===== src/rtl/arena_pkg.sv =====
// Shared arena definitions: graph size, path depth, directions and the
// node adjacency table used by path planning and path mapping.
package arena_pkg;

    localparam int NODE_COUNT = 30;
    localparam int PATH_DEPTH = 16;
    localparam logic [4:0] NO_EDGE = 5'd31;

    typedef enum logic [1:0] {
        DIR_N = 2'd0,
        DIR_E = 2'd1,
        DIR_S = 2'd2,
        DIR_W = 2'd3
    } dir_e;

    typedef enum logic [2:0] {
        ST_IDLE = 3'd0,
        ST_INIT = 3'd1,
        ST_DEQ  = 3'd2,
        ST_EXP  = 3'd3,
        ST_BACK = 3'd4,
        ST_EMIT = 3'd5,
        ST_DONE = 3'd6
    } plan_state_e;

    // One row per node, packed {N, E, S, W}; 31 marks a missing edge.
    localparam logic [19:0] ADJ_ROM [NODE_COUNT] = '{
        {5'd31, 5'd1,  5'd31, 5'd31},
        {5'd29, 5'd2,  5'd31, 5'd0 },
        {5'd31, 5'd3,  5'd31, 5'd1 },
        {5'd31, 5'd4,  5'd28, 5'd2 },
        {5'd31, 5'd5,  5'd31, 5'd3 },
        {5'd31, 5'd6,  5'd31, 5'd4 },
        {5'd31, 5'd7,  5'd31, 5'd5 },
        {5'd31, 5'd8,  5'd31, 5'd6 },
        {5'd31, 5'd9,  5'd31, 5'd7 },
        {5'd10, 5'd11, 5'd31, 5'd8 },
        {5'd31, 5'd31, 5'd9,  5'd31},
        {5'd31, 5'd12, 5'd31, 5'd9 },
        {5'd31, 5'd13, 5'd31, 5'd11},
        {5'd31, 5'd14, 5'd31, 5'd12},
        {5'd31, 5'd15, 5'd31, 5'd13},
        {5'd31, 5'd16, 5'd31, 5'd14},
        {5'd31, 5'd17, 5'd31, 5'd15},
        {5'd31, 5'd18, 5'd31, 5'd16},
        {5'd31, 5'd19, 5'd31, 5'd17},
        {5'd31, 5'd31, 5'd31, 5'd18},
        {5'd31, 5'd21, 5'd31, 5'd29},
        {5'd31, 5'd22, 5'd31, 5'd20},
        {5'd31, 5'd23, 5'd31, 5'd21},
        {5'd31, 5'd24, 5'd31, 5'd22},
        {5'd31, 5'd25, 5'd31, 5'd23},
        {5'd31, 5'd31, 5'd31, 5'd24},
        {5'd28, 5'd27, 5'd31, 5'd31},
        {5'd31, 5'd31, 5'd31, 5'd26},
        {5'd3,  5'd31, 5'd26, 5'd31},
        {5'd31, 5'd20, 5'd1,  5'd31}
    };

    function automatic logic [4:0] adj_nb(
        input logic [4:0] node,
        input dir_e       dir
    );
        logic [19:0] w_row;
        logic [4:0]  w_nb;
        w_row = {4{NO_EDGE}};
        if (node < 5'(NODE_COUNT)) begin
            w_row = ADJ_ROM[node];
        end
        unique case (dir)
            DIR_N:   w_nb = w_row[19:15];
            DIR_E:   w_nb = w_row[14:10];
            DIR_S:   w_nb = w_row[9:5];
            default: w_nb = w_row[4:0];
        endcase
        return w_nb;
    endfunction

endpackage


===== src/rtl/path_planner_fifo.sv =====
// 32-entry node queue for the breadth-first search frontier.
module node_fifo
    import arena_pkg::*;
(
    input  logic       i_clk,
    input  logic       i_reset,
    input  logic       i_clr,
    input  logic       i_push,
    input  logic [4:0] i_din,
    input  logic       i_pop,
    output logic [4:0] o_dout,
    output logic       o_empty
);

    logic [4:0] r_mem [32];
    logic [4:0] r_head;
    logic [4:0] r_tail;

    // Clearing drops stale entries by catching head up to tail, so a
    // push in the same cycle becomes the only entry.
    always_ff @(posedge i_clk) begin
        if (i_reset) begin
            r_head <= 5'd0;
            r_tail <= 5'd0;
        end else begin
            if (i_push) begin
                r_tail <= r_tail + 5'd1;
            end
            if (i_clr) begin
                r_head <= r_tail;
            end else if (i_pop) begin
                r_head <= r_head + 5'd1;
            end
        end
    end

    always_ff @(posedge i_clk) begin
        if (i_push) begin
            r_mem[r_tail] <= i_din;
        end
    end

    assign o_dout  = r_mem[r_head];
    assign o_empty = (r_head == r_tail);

endmodule


===== src/rtl/path_planner.sv =====
// Breadth-first minimum-hop route search over the arena graph; streams
// the route start-first into the path-mapping load interface.
module path_planner
    import arena_pkg::*;
(
    input  logic       clk_3125KHz,
    input  logic       reset,
    input  logic       start,
    input  logic [4:0] start_node,
    input  logic [4:0] end_node,
    output logic       busy,
    output logic       path_input,
    output logic [4:0] path_planned,
    output logic [4:0] path_len,
    output logic       path_done,
    output logic       error
);

    localparam logic [4:0] NODES5 = 5'(NODE_COUNT);
    localparam logic [4:0] DEPTH5 = 5'(PATH_DEPTH);

    plan_state_e r_state;
    plan_state_e w_next;

    logic [4:0]            r_start;
    logic [4:0]            r_end;
    logic [4:0]            r_cur;
    dir_e                  r_dir;
    logic [4:0]            r_sp;
    logic [4:0]            r_len;
    logic                  r_err;
    logic [NODE_COUNT-1:0] r_visited;
    logic [4:0]            r_parent [NODE_COUNT];
    logic [4:0]            r_stack [PATH_DEPTH];

    logic [4:0] w_nb;
    logic       w_nb_new;
    logic       w_bad_node;
    logic       w_fail;
    logic [3:0] w_top;
    logic       w_clr;
    logic       w_push;
    logic       w_pop;
    logic [4:0] w_fifo_din;
    logic [4:0] w_fifo_dout;
    logic       w_fifo_empty;

    node_fifo u_fifo (
        .i_clk   (clk_3125KHz),
        .i_reset (reset),
        .i_clr   (w_clr),
        .i_push  (w_push),
        .i_din   (w_fifo_din),
        .i_pop   (w_pop),
        .o_dout  (w_fifo_dout),
        .o_empty (w_fifo_empty)
    );

    assign w_nb       = adj_nb(r_cur, r_dir);
    assign w_nb_new   = (w_nb < NODES5) && !r_visited[w_nb];
    assign w_bad_node = (r_start >= NODES5) || (r_end >= NODES5);
    assign w_top      = 4'(r_sp - 5'd1);

    always_ff @(posedge clk_3125KHz) begin
        if (reset) begin
            r_state <= ST_IDLE;
        end else begin
            r_state <= w_next;
        end
    end

    always_comb begin
        w_next     = r_state;
        w_clr      = 1'b0;
        w_push     = 1'b0;
        w_pop      = 1'b0;
        w_fifo_din = r_start;
        unique case (r_state)
            ST_IDLE: begin
                if (start) begin
                    w_next = ST_INIT;
                end
            end
            ST_INIT: begin
                if (w_bad_node) begin
                    w_next = ST_DONE;
                end else begin
                    w_clr  = 1'b1;
                    w_push = 1'b1;
                    w_next = ST_DEQ;
                end
            end
            ST_DEQ: begin
                if (w_fifo_empty) begin
                    w_next = ST_DONE;
                end else begin
                    w_pop  = 1'b1;
                    w_next = (w_fifo_dout == r_end) ? ST_BACK : ST_EXP;
                end
            end
            ST_EXP: begin
                w_fifo_din = w_nb;
                w_push     = w_nb_new;
                if (r_dir == DIR_W) begin
                    w_next = ST_DEQ;
                end
            end
            ST_BACK: begin
                if (r_sp == DEPTH5) begin
                    w_next = ST_DONE;
                end else if (r_cur == r_start) begin
                    w_next = ST_EMIT;
                end
            end
            ST_EMIT: begin
                if (r_sp == 5'd1) begin
                    w_next = ST_DONE;
                end
            end
            ST_DONE: begin
                w_next = ST_IDLE;
            end
            default: begin
                w_next = ST_IDLE;
            end
        endcase
    end

    // Every way into DONE other than a finished stream is a failure.
    assign w_fail = (w_next == ST_DONE) && (r_state != ST_EMIT);

    always_ff @(posedge clk_3125KHz) begin
        if (reset) begin
            r_start   <= 5'd0;
            r_end     <= 5'd0;
            r_cur     <= 5'd0;
            r_dir     <= DIR_N;
            r_sp      <= 5'd0;
            r_len     <= 5'd0;
            r_err     <= 1'b0;
            r_visited <= '0;
        end else begin
            unique case (r_state)
                ST_IDLE: begin
                    if (start) begin
                        r_start <= start_node;
                        r_end   <= end_node;
                        r_err   <= 1'b0;
                        r_len   <= 5'd0;
                    end
                end
                ST_INIT: begin
                    r_visited <= {{(NODE_COUNT-1){1'b0}}, 1'b1} << r_start;
                    r_sp      <= 5'd0;
                end
                ST_DEQ: begin
                    r_cur <= w_fifo_dout;
                    r_dir <= DIR_N;
                end
                ST_EXP: begin
                    if (w_nb_new) begin
                        r_visited[w_nb] <= 1'b1;
                    end
                    r_dir <= dir_e'(r_dir + 2'd1);
                end
                ST_BACK: begin
                    if (r_sp != DEPTH5) begin
                        r_sp <= r_sp + 5'd1;
                        if (r_cur == r_start) begin
                            r_len <= r_sp + 5'd1;
                        end else begin
                            r_cur <= r_parent[r_cur];
                        end
                    end
                end
                ST_EMIT: begin
                    r_sp <= r_sp - 5'd1;
                end
                default: begin
                end
            endcase
            if (w_fail) begin
                r_err <= 1'b1;
            end
        end
    end

    always_ff @(posedge clk_3125KHz) begin
        if (r_state == ST_EXP && w_nb_new) begin
            r_parent[w_nb] <= r_cur;
        end
        if (r_state == ST_BACK && r_sp != DEPTH5) begin
            r_stack[r_sp[3:0]] <= r_cur;
        end
    end

    assign busy         = (r_state != ST_IDLE) && (r_state != ST_DONE);
    assign path_input   = (r_state == ST_EMIT);
    assign path_planned = path_input ? r_stack[w_top] : 5'd0;
    assign path_len     = r_len;
    assign path_done    = (r_state == ST_DONE);
    assign error        = r_err;

endmodule

===== config.mk =====
export PLATFORM = asap7
export DESIGN_NAME = path_planner
export DESIGN_NICKNAME = d
export VERILOG_FILES = /design/src/rtl/arena_pkg.sv /design/src/rtl/path_planner_fifo.sv /design/src/rtl/path_planner.sv
export SDC_FILE = /design/constraint.sdc
export NUM_CORES = 1
export LEC_CHECK = 0
export ABC_CLOCK_PERIOD_IN_PS = 700
export BUFFER_PORTS_ARGS = -buffer_cell BUFx4_ASAP7_75t_R
export CORE_ASPECT_RATIO = 1.2
export CORE_MARGIN = 1.5
export CORE_UTILIZATION = 65
export CORNER = TC
export CTS_BUF_LIST = BUFx4_ASAP7_75t_R
export DETAILED_ROUTE_END_ITERATION = 8
export HOLD_SLACK_MARGIN = 10.0
export PLACE_DENSITY = 0.84
export SYNTH_ARGS = -nofsm -noshare
export SYNTH_HDL_FRONTEND = slang
export SYNTH_SLANG_ARGS = --single-unit

===== constraint.sdc =====
# times in ps, capacitances in fF
create_clock -name clk_3125KHz -period 700 [get_ports clk_3125KHz]
set_input_delay 140 -clock clk_3125KHz [delete_from_list [all_inputs] [get_ports clk_3125KHz]]
set_output_delay 140 -clock clk_3125KHz [all_outputs]
set_load 1 [all_outputs]

Yosys cells after proc, flatten, opt, wreduce, memory -nomap -nowiden

Memory sizes are Yosys's and may differ from the RTL's. A register that Yosys moved wholly into a read port is not among the register bits.
Index checks and enable logic that the tools add are counted.

$add $sub $neg: 5
Multiply operators: 0
Divide/modulo/power cells: 0
Magnitude comparators: 7
Eq/ne operators: 23
Shift-type cells: 1
Multiplexer cells: 51
Bitwise gates (word level): 2
Reductions and logical operators: 25

Operators with widths:

| cell                   | count |
|---|---|
| $mux W5                | 14 |
| $mux W20               | 3 |
| $pmux W30 S2           | 1 |
| $mux W30               | 1 |
| $or A30 B30 Y30        | 1 |
| $pmux W5 S3            | 2 |
| $shl A1 B5 Y30 const A | 1 |
| $mux W3                | 8 |
| $pmux W5 S2            | 2 |
| $pmux W3 S6            | 1 |
| $add A5 B1 Y5 const B  | 3 |
| $eq A5 B5 Y1           | 3 |
| $mux W1                | 15 |
| $reduce_bool A2 Y1     | 7 |
| $eq A3 B3 Y1 const B   | 4 |
| $ge A5 B5 Y1 const B   | 2 |
| $lt A5 B5 Y1 const B   | 2 |
| $ne A2 B2 Y1 const B   | 4 |
| $reduce_and A2 Y1      | 4 |
| $eq A3 B2 Y1 const B   | 2 |
| $ge A6 B6 Y1 const B   | 1 |
| $logic_and A1 B1 Y1    | 6 |
| $lt A5 B6 Y1 const B   | 1 |
| $ne A3 B3 Y1 const B   | 2 |
| other kinds (22)       | 24 |

Register bits: 71
Bits in latches: 0
Bits in writable memories: 390
Bits in read-only memories: 640
Input port bits: 13
Output and inout bits: 14
Logic and storage cells: 129
Memories kept: 4

Memories:

| memory          | depth | width | rd ports | clocked after memory_dff | wr ports | line                    | source |
|---|---|---|---|---|---|---|---|
| (no name shown) | 32    | 20    | 1        | 0                        | 0        | arena_pkg.sv:68         | `w_row = ADJ_ROM[node];` |
| u_fifo.r_mem    | 32    | 5     | 1        | 1                        | 1        | path_planner_fifo.sv:15 | `logic [4:0] r_mem [32];` |
| r_parent        | 30    | 5     | 1        | 1                        | 1        | path_planner.sv:33      | `logic [4:0] r_parent [NODE_COUNT];` |
| r_stack         | 16    | 5     | 1        | 0                        | 1        | path_planner.sv:34      | `logic [4:0] r_stack [PATH_DEPTH];` |

Longest topological paths before layout

Gate-level depths: netlist (run 1).

Word-level depth: 13
Gate-level depth with buffers: 17

Hierarchy

A second synthesis (run 1) with hierarchy kept.

Cell total of the unflattened synthesis: 2759
Area total of the unflattened synthesis: 350.314 um^2

Modules (own cells, without submodules):

| module       | times used | cells each | area an instance (um^2) | seq. area each (um^2) |
|---|---|---|---|---|
| path_planner | 1          | 1811       | 230.860                 | 86.314 |
| node_fifo    | 1          | 948        | 119.454                 | 51.030 |

Worst setup path after synthesis (run 1)

Ideal clock, no wire load.

Kind: register -> register
From: register r_cur[1]
To: memory u_fifo.r_mem[10][0]
Library setup time: 20.1 ps
Arrival time: 489.0 ps
Path slack: 191.0 ps
Cell stages (with the launch flop): 17
Cells stage by stage: DFFHQNx1 -> INVx2 -> BUFx6f -> AND5x2 -> AOI211x1 -> OR3x2 -> BUFx6f -> AO21x1 -> OA211x2 -> OAI21x1 -> AND5x2 -> AO21x1 -> BUFx6f -> BUFx12f -> BUFx6f -> AO21x1 -> OA21x2

Word-level cells in the longest chain between the ends: 13
Elaborated cells between the ends (all ways): 16
Those cells by class: 2 x order compare; 10 x mux; 1 x bitwise; 2 x reduce/logical; 1 x memory

Ends and longest elaborated chain:

| what                                         | line                    | source |
|---|---|---|
| start, declared                              | path_planner.sv:27      | `logic [4:0] r_cur;` |
| start signal, assigned                       | path_planner.sv:157     | `r_cur <= w_fifo_dout;` |
| start signal, assigned                       | path_planner.sv:172     | `r_cur <= r_parent[r_cur];` |
| $not A5 Y6 (implied by the code)             | arena_pkg.sv:68         |  |
| $mem_v2 Z32 W20                              | -                       |  |
| $mux W20 (implied by the code) (2 in series) | arena_pkg.sv:68         |  |
| $mux W20 (*)                                 | arena_pkg.sv:67         | `if (node < 5'(NODE_COUNT)) begin` |
| $pmux W5 S3 (*)                              | arena_pkg.sv:70         | `unique case (dir)` |
| $bmux W1 S5                                  | path_planner.sv:60      | `assign w_nb_new = (w_nb < NODES5) && !r_visited[w_nb];` |
| $mux W1 (implied by the code)                | path_planner.sv:60      |  |
| $logic_not A1 Y1                             | path_planner.sv:60      |  |
| $logic_and A1 B1 Y1                          | path_planner.sv:60      |  |
| $pmux W1 S2                                  | path_planner.sv:78      | `unique case (r_state)` |
| $mux W1                                      | path_planner_fifo.sv:38 | `if (i_push) begin` |
| $mux W1 (implied by the code)                | path_planner_fifo.sv:39 | `r_mem[r_tail] <= i_din;` |
| end, declared                                | path_planner_fifo.sv:15 |  |

Mark *: on every way between the ends. The rest lies on a longest branch, timed or not. The select of a mux whose other input is x is not followed.

Final worst setup path (run 1)

From: register r_cur[0]
To: memory u_fifo.r_mem[29][4]

Same word-level chain as after synthesis.

==> results of run 1 <==
[metrics by stage]
step,worst slack (ps),util (%)
after CTS,51.2,67.4
after floorplan,191,-
after detailed placement,61.2,65.0
after global routing,23.6,67.4
after global placement,69.2,65.0
final,28.5,67.4
[logic make-up (layout without fill, tap and decap cells)]
| family | count (synthesis) | in the layout | share of synthesized area [%] |
|---|---|---|---|
| AND/OR/NAND/NOR | 888 | 888 | 24.1 |
| AO/OA/AOI/OAI | 860 | 860 | 27.6 |
| flip-flops | 471 | 471 | 39.3 |
| buffers and inverters | 450 | 439 | 7.89 |
| XOR/XNOR | 26 | 26 | 1.19 |
[state kept, by name (all words and copies together) (netlist names), named ones only]
name	cells
path_len	5
u_fifo.r_head	5
u_fifo.r_mem	160
r_sp	5
r_start	5
r_visited	30
r_state	3
r_parent	150
r_stack	80
r_dir	2
r_cur	5
error	1
r_end	5
u_fifo.r_tail	5
[critical path, delay by kind of cell, from the launching register on]
| family | cells | cell delay [ps] |
|---|---|---|
| flops | 1 | 85 |
| buf+inv | 2 | 115 |
| simple gates | 5 | 245 |
| compound gates | 5 | 178 |
[layout make-up]
type                    count  area (µm²)  share of cell area [%]
flip-flops and latches    471         137                    38.4
repair buffers             64        6.56                    1.83
clock buffers             113        11.5                    3.23
multi-input cells        1774         185                    51.6
inverters                 239        10.5                    2.94
clock inverters            23        1.43                   0.400
well taps                 186        5.42                    1.52
[layout by cell type (no fill, tap or decap), drive strengths merged, types with 31 or more instances in the layout]
cell,count
AND2,123
AND3,174
AND4,48
AO21,232
AO32,33
AOI21,124
BUF,177
DFFHQN,471
INV,262
NAND2,328
NAND3,31
NOR2,72
OA21,139
OA211,187
OAI22,66
OR3,69
[cell usage after synthesis (13+ instances only)]
cell type	instances	area, µm²
DFFHQNx1_ASAP7_75t_R	471	137
AND3x1_ASAP7_75t_R	161	14.1
AOI21x1_ASAP7_75t_R	124	14.5
BUFx2_ASAP7_75t_R	174	12.7
BUFx3_ASAP7_75t_R	22	1.92
XOR2x2_ASAP7_75t_R	15	2.41
AO32x1_ASAP7_75t_R	33	3.85
OR4x1_ASAP7_75t_R	17	1.74
AO221x1_ASAP7_75t_R	13	1.90
INVx1_ASAP7_75t_R	235	10.3
NAND3x1_ASAP7_75t_R	16	2.57
OA21x2_ASAP7_75t_R	139	14.2
AO21x1_ASAP7_75t_R	231	20.2
OAI22x1_ASAP7_75t_R	66	9.62
OA211x2_ASAP7_75t_R	187	21.8
AND4x1_ASAP7_75t_R	46	4.69
AOI22x1_ASAP7_75t_R	16	2.33
AND3x2_ASAP7_75t_R	13	1.33
NAND3x2_ASAP7_75t_R	15	4.37
AND2x2_ASAP7_75t_R	123	10.8
OR3x1_ASAP7_75t_R	68	5.95
NOR2x1_ASAP7_75t_R	72	6.30
NAND2x1_ASAP7_75t_R	323	28.3
OR2x2_ASAP7_75t_R	17	1.49
OAI21x1_ASAP7_75t_R	15	1.75
[report_power, final]
part	switching (mW)	leakage, nW	internal (mW)
combinational	0.639	239	0.467
sequential	0.0856	102	0.917
clock	0.297	14.8	0.294
total	1.02	355	1.68
[worst paths after layout]
path                                                      end                      start  slack (ps)  cells after the start
worst max register to register  u_fifo.r_mem[29][4]$_DFFE_PP_      r_cur[0]$_SDFFE_PP0P_          28                     12
worst min-delay path                r_parent[18][4]$_DFFE_PP_  r_parent[18][4]$_DFFE_PP_          51                      1
worst max-delay path            u_fifo.r_mem[29][4]$_DFFE_PP_      r_cur[0]$_SDFFE_PP0P_          28                     12
worst min register to register      r_parent[18][4]$_DFFE_PP_  r_parent[18][4]$_DFFE_PP_          51                      1
[metal layers]
metal	track usage, %	vias up	routed length (µm)
M7	0	-	0
M1	-	9263	-
M4	2.75	256	943
M2	28.2	13500	2450
M3	29.1	2022	4080
M5	3.79	5	277
M6	0	0	4
==> out/qor.csv, run 1 <==
stage,metric,value,unit
sta,fin_hold_ws,50.6,ps
clock_tree,cts_tree,built,
global_route,first_pass_grt_wire_length,11800,µm
logic_synthesis,syn-cell-area,350,µm²
setup_path,setup.worst_path.class,reg -> reg,
cells_and_area,final.fill_count,2513,
setup_path,timing.critical_path.required,786,ps
global_route,grt-ovfl-total,0,
setup_path,timing.critical_path.slowest_cell_delay,85,ps
clock_tree,cts_buffer_depth,3,
run,max_cap_viol_count,0,
sta,finalHoldViolations,0,
global_route,vias_in_the_first_global_route,22500,
logic_synthesis,yosys.cell_types.count,46,
clock_tree,clk_latency_worst_skew_pair,108,ps
logic_synthesis,ys_seq_area_share,39.3,%
logic_synthesis,per_instance_average_area_after_synthesis,0.130,µm²
cells_and_area,instances_no_fill,2870,
setup_path,crit_path_cell_trace,INVx1 -> AND5x2 -> AOI211x1 -> OR3x2 -> NAND2x2 -> AO221x1 -> AO21x1 -> AND5x2 -> AO21x2 -> BUFx6f -> NAND3x2 -> OAI22x1,
place,detailed_place.area,345,µm²
pwr,p_total,2.70,mW
global_route,grt_max_degree,122,
min_path,min_path_type,reg -> reg,
floorplan,top_level_ports,27,
routing,drt_first_iter_violations,732,
setup_path,worst-path-max-fanout,25,
routing,viasPerCell,8.72,
sta,layout_min_cycle_time,672,ps
clock_tree,cts-hold-fix-buffers,0,
global_route,grt_use_total,13.2,%
sta,setup_viol_count_final,0,
setup_path,critical_path_arrival,758,ps
clock_tree,htreeDepth,3,
place,gp_congestion,0.632,
setup_path,type_of_element_capturing_the_critical_path,flop,
logic_synthesis,postSynthRegisterBits,471,
floorplan,core_area,530,µm²
sta,grt_setup_unrepaired,false,
sta,fin_skew,8.76,ps
clock_tree,clkSlewWorstSetupHoldPaths,19,ps
pwr,static-leakage-power,355,nW
setup_path,cpMostUsedCell,AND5x2_ASAP7_75t_R,
logic_synthesis,dominantRegCellSynth,DFFHQNx1_ASAP7_75t_R,
clock_tree,cts.sink_count,471,
routing,routed_wirelength,7760,µm
place,detailedPlacementHpwl,5370,µm
place,port_buffers,26,
routing,detail_route.drc_violations,0,
sta,achievable-frequency,1490,MHz
floorplan,die_h,28.4,µm
floorplan,width_of_the_die,24.2,µm
sta,layout_worst_path_cycle_share,95.9,%
routing,residual_antenna_violating_net_count_after_detailed_routing,0,
pwr,peakVddDrop,3.06,mV
clock_tree,resized_gates_after_cts,0,
sta,max-slew-margin-rel,3.50,%
sta,timing_worst_slew_pin_value,309,ps
pwr,power-per-cell-area,7550,nW/µm²
clock_tree,post-cts-setup-buffers,0,
setup_path,startpoint_type,flop,
logic_synthesis,synthCells,2695,
floorplan,floorplan.initialDensity,65.9,%
logic_synthesis,async_flop_share,0,%
floorplan,rows,93,
cells_and_area,layout_cell_share_with_drive_strength_beyond_1,28.4,%
clock_tree,root_buffer,BUFx4_ASAP7_75t_R,
routing,wl_per_cell,2.70,µm
cells_and_area,nNetsFinal,2643,
setup_path,timing.critical_path.slowest_stage_cell,DFFHQNx1_ASAP7_75t_R,
place,post-place-cells,2734,
sta,finalSetupTns,0,ps
routing,detailroute.via_count,25000,
cells_and_area,diodes,0,
routing,drtPass1Iterations,4,
cells_and_area,layout_overhead_on_the_synthesized_area,2.29,%
cells_and_area,design_area,358,µm²
status,run_status,completed,
floorplan,die_area,687,µm²
logic_synthesis,postSynthNetCount,2708,
sta,timing.final.max_slew_violations,0,
logic_synthesis,yosysWarnings,1,
clock_tree,cts_buffers,80,
No activity file was read; power rests on OpenSTA's default activity.
==> inputs of run 2 (changes only) <==
--- a/config.mk
+++ b/config.mk
@@ -9,12 +9,12 @@
 export BUFFER_PORTS_ARGS = -buffer_cell BUFx4_ASAP7_75t_R
 export CORE_ASPECT_RATIO = 1.2
 export CORE_MARGIN = 1.5
-export CORE_UTILIZATION = 65
+export CORE_UTILIZATION = 30
 export CORNER = TC
 export CTS_BUF_LIST = BUFx4_ASAP7_75t_R
 export DETAILED_ROUTE_END_ITERATION = 8
 export HOLD_SLACK_MARGIN = 10.0
-export PLACE_DENSITY = 0.84
+export SKIP_LAST_GASP = 1
 export SYNTH_ARGS = -nofsm -noshare
 export SYNTH_HDL_FRONTEND = slang
 export SYNTH_SLANG_ARGS = --single-unit
==> run 2 against run 1 <==
Fmax grew 0.49%. Via count shrank 3.3%. Global-route usage shrank 6.3 points. Die area grew 100%. Largest power group unchanged.
==> out/qor.csv, run 2 (synthesis results as in run 1) <==
stage,metric,value,unit
status,run_status,completed,
clock_tree,cts-hold-fix-buffers,0,
pwr,power-per-cell-area,7490,nW/µm²
cells_and_area,nNetsFinal,2651,
setup_path,timing.critical_path.required,800,ps
routing,detail_route.drc_violations,0,
routing,drt_first_iter_violations,679,
clock_tree,root_buffer,BUFx4_ASAP7_75t_R,
cells_and_area,design_area,364,µm²
place,port_buffers,26,
place,detailed_place.area,350,µm²
routing,wl_per_cell,2.64,µm
setup_path,type_of_element_capturing_the_critical_path,flop,
cells_and_area,layout_cell_share_with_drive_strength_beyond_1,28.9,%
setup_path,critical_path_arrival,768,ps
setup_path,startpoint_type,flop,
setup_path,crit-reg2reg-capture,u_fifo.r_mem[15][4]$_DFFE_PP_,
routing,routed_wirelength,8060,µm
sta,timing.final.max_slew_violations,0,
floorplan,floorplan.initialDensity,30.2,%
floorplan,width_of_the_die,34.2,µm
sta,finalHoldViolations,0,
cells_and_area,layout_overhead_on_the_synthesized_area,4.21,%
routing,detailroute.via_count,24200,
floorplan,die_area,1380,µm²
global_route,first_pass_grt_wire_length,12100,µm
floorplan,die_h,40.4,µm
setup_path,critical_path.startpoint,r_cur[3]$_SDFFE_PP0P_,
routing,wl_m2,3430,µm
clock_tree,cts_buffer_depth,3,
run,max_cap_viol_count,0,
pwr,static-leakage-power,358,nW
sta,max-slew-margin-rel,25.8,%
global_route,grt_use_total,6.87,%
clock_tree,resized_gates_after_cts,0,
cells_and_area,final.fill_count,5224,
sta,layout_min_cycle_time,668,ps
cells_and_area,layout_commonest_cell,DFFHQNx1_ASAP7_75t_R,
sta,layout_worst_path_cycle_share,95.5,%
cells_and_area,top_reg_by_flops,u_fifo.r_mem,
routing,m3RoutedLength,3910,µm
setup_path,ff2ff_setup_slack,32,ps
routing,routed-wl-m4,559,µm
cells_and_area,layout_common_cells,"DFFHQNx1_ASAP7_75t_R (468), NAND2x1_ASAP7_75t_R (323), INVx1_ASAP7_75t_R (234)",
global_route,grt_max_degree,122,
min_path,min_path_type,reg -> reg,
sta,achievable-frequency,1500,MHz
clock_tree,cts.sink_count,471,
setup_path,worst-path-max-fanout,43,
clock_tree,cts_buffers,83,
setup_path,setup.worst_path.class,reg -> reg,
routing,drtPass1Iterations,4,
floorplan,core_area,1160,µm²
place,detailedPlacementHpwl,5520,µm
global_route,vias_in_the_first_global_route,21100,
sta,timing_worst_slew_pin_value,238,ps
floorplan,top_level_ports,27,
routing,residual_antenna_violating_net_count_after_detailed_routing,0,
global_route,grt-ovfl-total,0,
cells_and_area,diodes,0,
clock_tree,post-cts-setup-buffers,0,
cells_and_area,postLayoutCoreUtil,31.4,%
place,gp_congestion,0.568,
sta,setup_viol_count_final,0,
clock_tree,clk_latency_worst_skew_pair,115,ps
floorplan,rows,138,
pwr,peakVddDrop,2.90,mV
setup_path,reg2reg_launch_point,r_cur[3]$_SDFFE_PP0P_,
sta,grt_setup_unrepaired,false,
cells_and_area,largest_register_ffs,160,
setup_path,crit_end,u_fifo.r_mem[15][4]$_DFFE_PP_,
sta,fin_skew,11.4,ps
sta,finalSetupTns,0,ps
clock_tree,clkSlewWorstSetupHoldPaths,19,ps
clock_tree,htreeDepth,3,
clock_tree,cts_tree,built,
setup_path,ff2ff_path_depth,12,
routing,viasPerCell,7.93,
[run 2: per-stage QoR]
stage / setup WS (ps) / hold WS, ps / instances / power [mW]
floorplan: 191 / 48.8 / 2695 / 2.02
global placement: 66.0 / 50.3 / 2899 / 2.13
detailed placement: 61.4 / 50.4 / 2899 / 2.14
CTS: 52.3 / 50.6 / 3049 / 2.73
global route: 16.4 / 50.8 / 3049 / 2.82
finish: 31.8 / 50.1 / 3049 / 2.73
[run 2: power by group]
part / leakage, nW / total, mW / switching (mW) / internal, mW
clock network: 16.0 / 0.618 / 0.314 / 0.303
registers: 102 / 1.00 / 0.0834 / 0.917
logic: 240 / 1.11 / 0.640 / 0.469
total: 358 / 2.73 / 1.04 / 1.69
[run 2: routing by layer]
layer | GRT usage [%] | part of all wire (%) | vias up
M7 | 0 | 0 | -
M6 | 0 | 0.012 | 0
M5 | 1.33 | 2.0 | 2
M4 | 1.47 | 6.9 | 156
M3 | 13.7 | 49 | 1069
M2 | 16.9 | 42 | 13700
M1 | - | - | 9290
[run 2: cell type report]
| cell class | instances | area, µm² | share of cell area [%] |
|---|---|---|---|
| flip-flops and latches | 471 | 137 | 37.7 |
| repair buffers | 69 | 7.12 | 1.95 |
| clock inverters | 36 | 2.83 | 0.776 |
| well taps | 346 | 10.1 | 2.77 |
| clock buffers | 114 | 11.6 | 3.19 |
| inverters | 239 | 10.5 | 2.89 |
| multi-input cells | 1774 | 185 | 50.7 |
[run 2: worst min-delay path by stage]
| stage | startpoint | endpoint | slack (ps) | cells after the start |
|---|---|---|---|---|
| 5_1_grt | r_parent[18][0]$_DFFE_PP_ | r_parent[18][0]$_DFFE_PP_ | 51 | 1 |
| 2_1_floorplan | r_parent[18][0]$_DFFE_PP_ | r_parent[18][0]$_DFFE_PP_ | 49 | 1 |
| 3_5_place_dp | r_parent[18][4]$_DFFE_PP_ | r_parent[18][4]$_DFFE_PP_ | 50 | 1 |
| 4_1_cts | r_parent[25][3]$_DFFE_PP_ | r_parent[25][3]$_DFFE_PP_ | 51 | 1 |
| 6_report | r_parent[25][3]$_DFFE_PP_ | r_parent[25][3]$_DFFE_PP_ | 50 | 1 |
| 3_3_place_gp | r_parent[25][3]$_DFFE_PP_ | r_parent[25][3]$_DFFE_PP_ | 50 | 1 |
[run 2: worst max-delay path: stages, from the launching register on]
cell	delay, ps
DFFHQNx1_ASAP7_75t_R	93
INVx2_ASAP7_75t_R	52
OA211x2_ASAP7_75t_R	48
OR4x1_ASAP7_75t_R	43
AO21x2_ASAP7_75t_R	48
NAND2x2_ASAP7_75t_R	57
OA211x2_ASAP7_75t_R	44
OAI21x1_ASAP7_75t_R	10
OA211x2_ASAP7_75t_R	47
AO21x2_ASAP7_75t_R	38
BUFx10_ASAP7_75t_R	36
NAND3x2_ASAP7_75t_R	65
OAI22x1_ASAP7_75t_R	23
